## src/rtl/relay_coil_driver.sv

```systemverilog
// relay_coil_driver: drives a bank of N relay coils from a valid/ready request,
// waits the mechanical pull-in / drop-out time, then samples contact feedback
// and reports completion with a one-cycle done pulse.
// Optional feature macro: RELAY_FB_CHECK_EN
//   defined   -> contact feedback is synchronized and compared against the coils
//   undefined -> feedback ignored, settled_state mirrors coil_drv, err stays 0
module relay_coil_driver #(
   parameter int N            = 8,
   parameter int PULL_IN_CYC  = 20,
   parameter int DROP_OUT_CYC = 12,
   parameter int CNT_W        = 8
) (
   input  logic         clk,
   input  logic         rst_n,
   input  logic         req_valid,
   output logic         req_ready,
   input  logic [N-1:0] req_coils,
   output logic [N-1:0] coil_drv,
   input  logic [N-1:0] contact_fb,
   output logic         busy,
   output logic         done,
   output logic [N-1:0] settled_state,
   output logic         err
);

   localparam logic [1:0] S_IDLE   = 2'd0;
   localparam logic [1:0] S_SETTLE = 2'd1;
   localparam logic [1:0] S_CHECK  = 2'd2;

   localparam int MAX_CYC = (PULL_IN_CYC > DROP_OUT_CYC) ? PULL_IN_CYC : DROP_OUT_CYC;
   localparam logic [CNT_W-1:0] PULL_W = CNT_W'(PULL_IN_CYC);
   localparam logic [CNT_W-1:0] DROP_W = CNT_W'(DROP_OUT_CYC);
   localparam logic [CNT_W-1:0] MAX_W  = CNT_W'(MAX_CYC);

   // Last check cycle index: two cycles for the synchronizer to catch up with
   // the settled contacts, plus the cycle in which the sample is taken.
   localparam logic [1:0] CHK_LAST = 2'd2;

   logic [1:0]       state_q, state_d;
   logic [CNT_W-1:0] cnt_q, cnt_d;
   logic [1:0]       chk_q, chk_d;
   logic [N-1:0]     coil_q, coil_d;
   logic [N-1:0]     settled_q, settled_d;
   logic             err_q, err_d;
   logic             done_q, done_d;

   logic [N-1:0]     fb_sample;
   logic             fb_err;

`ifdef RELAY_FB_CHECK_EN
   logic [N-1:0] sync1_q, sync2_q;

   // Two-flop synchronizer for the asynchronous contact feedback
   always_ff @(posedge clk or negedge rst_n) begin
      if (!rst_n) begin
         sync1_q <= '0;
         sync2_q <= '0;
      end else begin
         sync1_q <= contact_fb;
         sync2_q <= sync1_q;
      end
   end

   assign fb_sample = sync2_q;
   assign fb_err    = |(sync2_q ^ coil_q);
`else
   logic unused_contact_fb;
   assign unused_contact_fb = ^contact_fb;
   assign fb_sample = coil_q;
   assign fb_err    = 1'b0;
`endif

   logic             accept;
   logic             rise_any, fall_any;
   logic [CNT_W-1:0] wait_cyc;

   assign accept   = req_valid && (state_q == S_IDLE);
   assign rise_any = |(req_coils & ~coil_q);
   assign fall_any = |(~req_coils & coil_q);

   // Settle time chosen from the direction of the coil changes
   always_comb begin
      wait_cyc = '0;
      case ({rise_any, fall_any})
         2'b10:   wait_cyc = PULL_W;
         2'b01:   wait_cyc = DROP_W;
         2'b11:   wait_cyc = MAX_W;
         default: wait_cyc = '0;
      endcase
   end

   // Transaction FSM: accept, settle, check, report
   always_comb begin
      state_d   = state_q;
      cnt_d     = cnt_q;
      chk_d     = chk_q;
      coil_d    = coil_q;
      settled_d = settled_q;
      err_d     = err_q;
      done_d    = 1'b0;
      case (state_q)
         S_IDLE: begin
            if (accept) begin
               coil_d = req_coils;
               err_d  = 1'b0;
               chk_d  = '0;
               if (wait_cyc == '0) begin
                  state_d = S_CHECK;
               end else begin
                  state_d = S_SETTLE;
                  cnt_d   = wait_cyc - 1'b1;
               end
            end
         end
         S_SETTLE: begin
            if (cnt_q == '0) begin
               state_d = S_CHECK;
               chk_d   = '0;
            end else begin
               cnt_d = cnt_q - 1'b1;
            end
         end
         S_CHECK: begin
            if (chk_q == CHK_LAST) begin
               state_d   = S_IDLE;
               settled_d = fb_sample;
               err_d     = fb_err;
               done_d    = 1'b1;
            end else begin
               chk_d = chk_q + 1'b1;
            end
         end
         default: state_d = S_IDLE;
      endcase
   end

   // State registers; reset releases all coils at once and aborts any transaction
   always_ff @(posedge clk or negedge rst_n) begin
      if (!rst_n) begin
         state_q   <= S_IDLE;
         cnt_q     <= '0;
         chk_q     <= '0;
         coil_q    <= '0;
         settled_q <= '0;
         err_q     <= 1'b0;
         done_q    <= 1'b0;
      end else begin
         state_q   <= state_d;
         cnt_q     <= cnt_d;
         chk_q     <= chk_d;
         coil_q    <= coil_d;
         settled_q <= settled_d;
         err_q     <= err_d;
         done_q    <= done_d;
      end
   end

   assign req_ready     = (state_q == S_IDLE);
   assign busy          = (state_q != S_IDLE);
   assign done          = done_q;
   assign coil_drv      = coil_q;
   assign settled_state = settled_q;
   assign err           = err_q;

endmodule

```

## config.mk

```make
export PLATFORM = ihp-sg13g2
export DESIGN_NAME = relay_coil_driver
export DESIGN_NICKNAME = d
export VERILOG_FILES = /design/src/rtl/relay_coil_driver.sv
export SDC_FILE = /design/constraint.sdc
export NUM_CORES = 1
export LEC_CHECK = 0
export BUFFER_PORTS_ARGS = -buffer_cell sg13g2_buf_2
export CAP_MARGIN = 25
export CELL_PAD_IN_SITES_DETAIL_PLACEMENT = 0
export CELL_PAD_IN_SITES_GLOBAL_PLACEMENT = 1
export CORE_MARGIN = 30
export CORE_UTILIZATION = 42
export CTS_CLUSTER_DIAMETER = 40
export DETAILED_ROUTE_END_ITERATION = 6
export PLACE_DENSITY_LB_ADDON = 0.12
export SKIP_CTS_REPAIR_TIMING = 1
export SLEW_MARGIN = 20
export SYNTH_ARGS = -nofsm -noshare
export SYNTH_HDL_FRONTEND = slang
export SYNTH_SLANG_ARGS = --single-unit
```

## constraint.sdc

```tcl
create_clock -name clk -period 1.62 [get_ports clk]
set_input_delay 0.405 -clock clk [delete_from_list [all_inputs] [get_ports clk]]
set_output_delay 0.405 -clock clk [all_outputs]
set_load 0.02 [all_outputs]
```

==> flow_summary.json <==
{
  "outcome": "finished, final reports clean",
  "arrival_ps": 1340,
  "cpPeakStageDelay_ps": 250,
  "wl_metal2_um": 2941,
  "synth_cell_types": 27,
  "worst_slew_pin_slew_ps": 383.5,
  "top_level_ports": 39,
  "route.metal3.wl_um": 2065,
  "tapcell.inserted": 0,
  "worst_setup_path_end_kind": "flip-flop",
  "grt_pass1_vias": 1176,
  "grt_use_total_pct": 3.810,
  "yosysWarnings": 1,
  "p_per_area_mw_per_mm2": 951.7,
  "drtPass1Iterations": 4,
  "power_leakage_nw": 193.6,
  "synth_nets": 154,
  "die_area_mm2": 0.01916,
  "drcViolationCount": 0,
  "worstPathCellList": "nor2_1 > and2_1 > buf_2 > a21oi_2 > a221oi_1",
  "hp-class": "flip-flop to flip-flop",
  "drt-wirelength-per-cell_um": 27.94,
  "crit_slowest_cell": "dfrbpq_1",
  "max_freq_ghz": 0.7921,
  "htree_levels": 3,
  "viasPerCell": 5.878,
  "hold_ws_ps": 285.5,
  "vias": 1064,
  "fin_crit_ps": 1262,
  "worst_slack_ps": 357.6,
  "numCtsBuffers": 9,
  "worstPathRequired_ps": 1690,
  "io_buffer_count": 29,
  "finClkSkew_ps": 6.940,
  "grt_max_degree": 9,
  "syn_to_final_growth_pct": 17.57,
  "netlist_instances": 135,
  "ys_seq_area_share_pct": 55.03,
  "num_rows": 20,
  "drt_iter0_drc": 36,
  "antenna_found_initial": 0,
  "clockBufferDepth": 2,
  "clk_latency_ps": 220,
  "r2r_cells": 5,
  "finalHoldViolCount": 0,
  "slew_headroom_pct": 84.70,
  "power.share.clock_pct": 13.4,
  "drive_gt1_share_pct": 24.86,
  "cp_max_fo": 8,
  "drt_wl_total_um": 5057,
  "min_path_cells": 2,
  "clkTransAtPathRegs_ps": 40,
  "gp_congestion": 0.4976,
  "cp-start-kind": "flip-flop",
  "crit_buf_inv": 1,
  "dp_slack_ps": 153.3,
  "grt_pass1_wl_um": 7927,
  "mostFrequentLayoutCells": "buf_2 (30), dfrbpq_1 (29), mux2_1 (19)",
  "fill_cells": 341,
  "combPwrFrac_pct": 31.4,
  "multi_input_area_mm2": 0.001067,
  "irDropWorstVdd_v": 0.004852,
  "p_switching_w": 0.0008347,
  "synth.avg_cell_area_um2": 19.13,
  "drv_fanout": 0,
  "antenna_left": 0,
  "nNetsFinal": 199,
  "path_class": "flip-flop to flip-flop",
  "fin_setup_tns_ps": 0,
  "initial_core_util_pct": 43.92,
  "antennaDiodeCount": 0,
  "cts_root_buf": "buf_4",
  "final-seq-area_mm2": 0.001421,
  "ys_seq_elements": 29,
  "intPower_w": 0.002054,
  "fp.dieH_um": 138.4,
  "finalMaxSlewViolations": 0,
  "final_common_cell": "buf_2",
  "cp_top_family": "simple AND/OR/NAND/NOR gates",
  "core_area_mm2": 0.005879,
  "dr_wl_metal4_um": 51,
  "fin_crit_sh_pct": 77.93,
  "die_x_um": 138.4,
  "rsz0062_at_grt": "false",
  "cts_tree": "built",
  "dp_hpwl_um": 3917,
  "grt_overflow": 0,
  "setup_viol": 0,
  "seq_power_share_pct": 55.2,
  "p_sw_share_pct": 28.90,
  "cp_num_cells": 5,
  "cap_violations": 0,
  "synth_area_mm2": 0.002582,
  "clock_sinks": 29
}
synthesized netlist by cell type (all sizes together):
cell	number	share of area [%]
nor4	8	4.2
nand2	6	1.7
and2	2	0.70
or3	1	0.49
nand4	1	0.42
nor2	7	2.0
a21oi	7	2.7
a221oi	4	2.2
nor2b	17	6.0
nand3	5	1.8
buf	4	1.2
tielo	1	0.28
o21ai	4	1.4
inv	10	2.2
nor3	3	1.3
or4	1	0.56
dfrbpq	29	55
a21o	1	0.49
mux2	19	13
nand2b	3	1.1
a22oi	1	0.42
and4	1	0.56
cell families (layout without fill, tap and decap cells):
logic type	count (synthesis)	after routing	share of synthesized area (%)
buffers and inverters	14	60	3.373
other	1	1	0.2811
muxes	19	19	13.35
DFF	29	29	55.03
AOI/OAI and AO/OA	17	17	7.237
and+or+nand+nor	55	55	20.73
flip-flops by register name (all words and copies together), names as in the netlist:
name and cells:
chk_q 2, cnt_q 8, coil_drv 8, done 1
settled_state 8, state_q 2
power groups by stage:
stage               clock network, W  registers, W  logic (W)
global placement                   0       0.00159   0.000913
finish                      0.000388       0.00159   0.000907
floorplan                          0       0.00168   0.000503
detailed placement                 0       0.00161   0.000924
global route                0.000437       0.00163   0.000998
CTS                         0.000401       0.00160   0.000930
tightest hold or removal path, delay by kind of cell, from the launching register on:
family	cells	cell delay [ps]
DFF	1	180
buffers and inverters	1	40
AOI/OAI and AO/OA	1	30
metrics by stage:
| step | std cells | util [%] | instance area (um^2) | total power [W] |
|---|---|---|---|---|
| floorplan | 135 | - | 2582 | 0.002179 |
| global placement | 169 | 49.14 | 2889 | 0.002507 |
| detailed placement | 169 | 49.14 | 2889 | 0.002530 |
| CTS | 181 | 51.64 | 3035 | 0.002928 |
| global route | 181 | 51.64 | 3035 | 0.003065 |
| finish | 181 | 51.64 | 3035 | 0.002889 |
path summary, 6_finish.rpt:
| path | start | end | slack (ps) |
|---|---|---|---|
| min in group asynchronous | rst_n | coil_drv[0] | 420 |
| worst min-delay path | cnt_q[7] | cnt_q[7] | 290 |
| worst min register to register | cnt_q[7] | cnt_q[7] | 290 |
| max in group asynchronous | rst_n | settled_state[7] | 900 |
| worst max-delay path | state_q[0] | cnt_q[3] | 360 |
| worst max register to register | state_q[0] | cnt_q[3] | 360 |
per-layer routing:
metal	part of all wire (%)	track usage, %	up-vias
Metal4	1.0	0	0
Metal1	-	-	588
Metal2	58	10.15	468
Metal5	0	0	-
Metal3	41	5.601	8
layout make-up:
class | count | share of cell area (%)
multi-input combinational | 91 | 35.15
sequential | 29 | 46.80
clock buffer | 9 | 4.304
timing repair buffer | 38 | 11.12
clock inverter | 3 | 0.5380
tie | 1 | 0.2391
inverter | 10 | 1.853
Note: power is estimated with default switching activity, not from simulation.
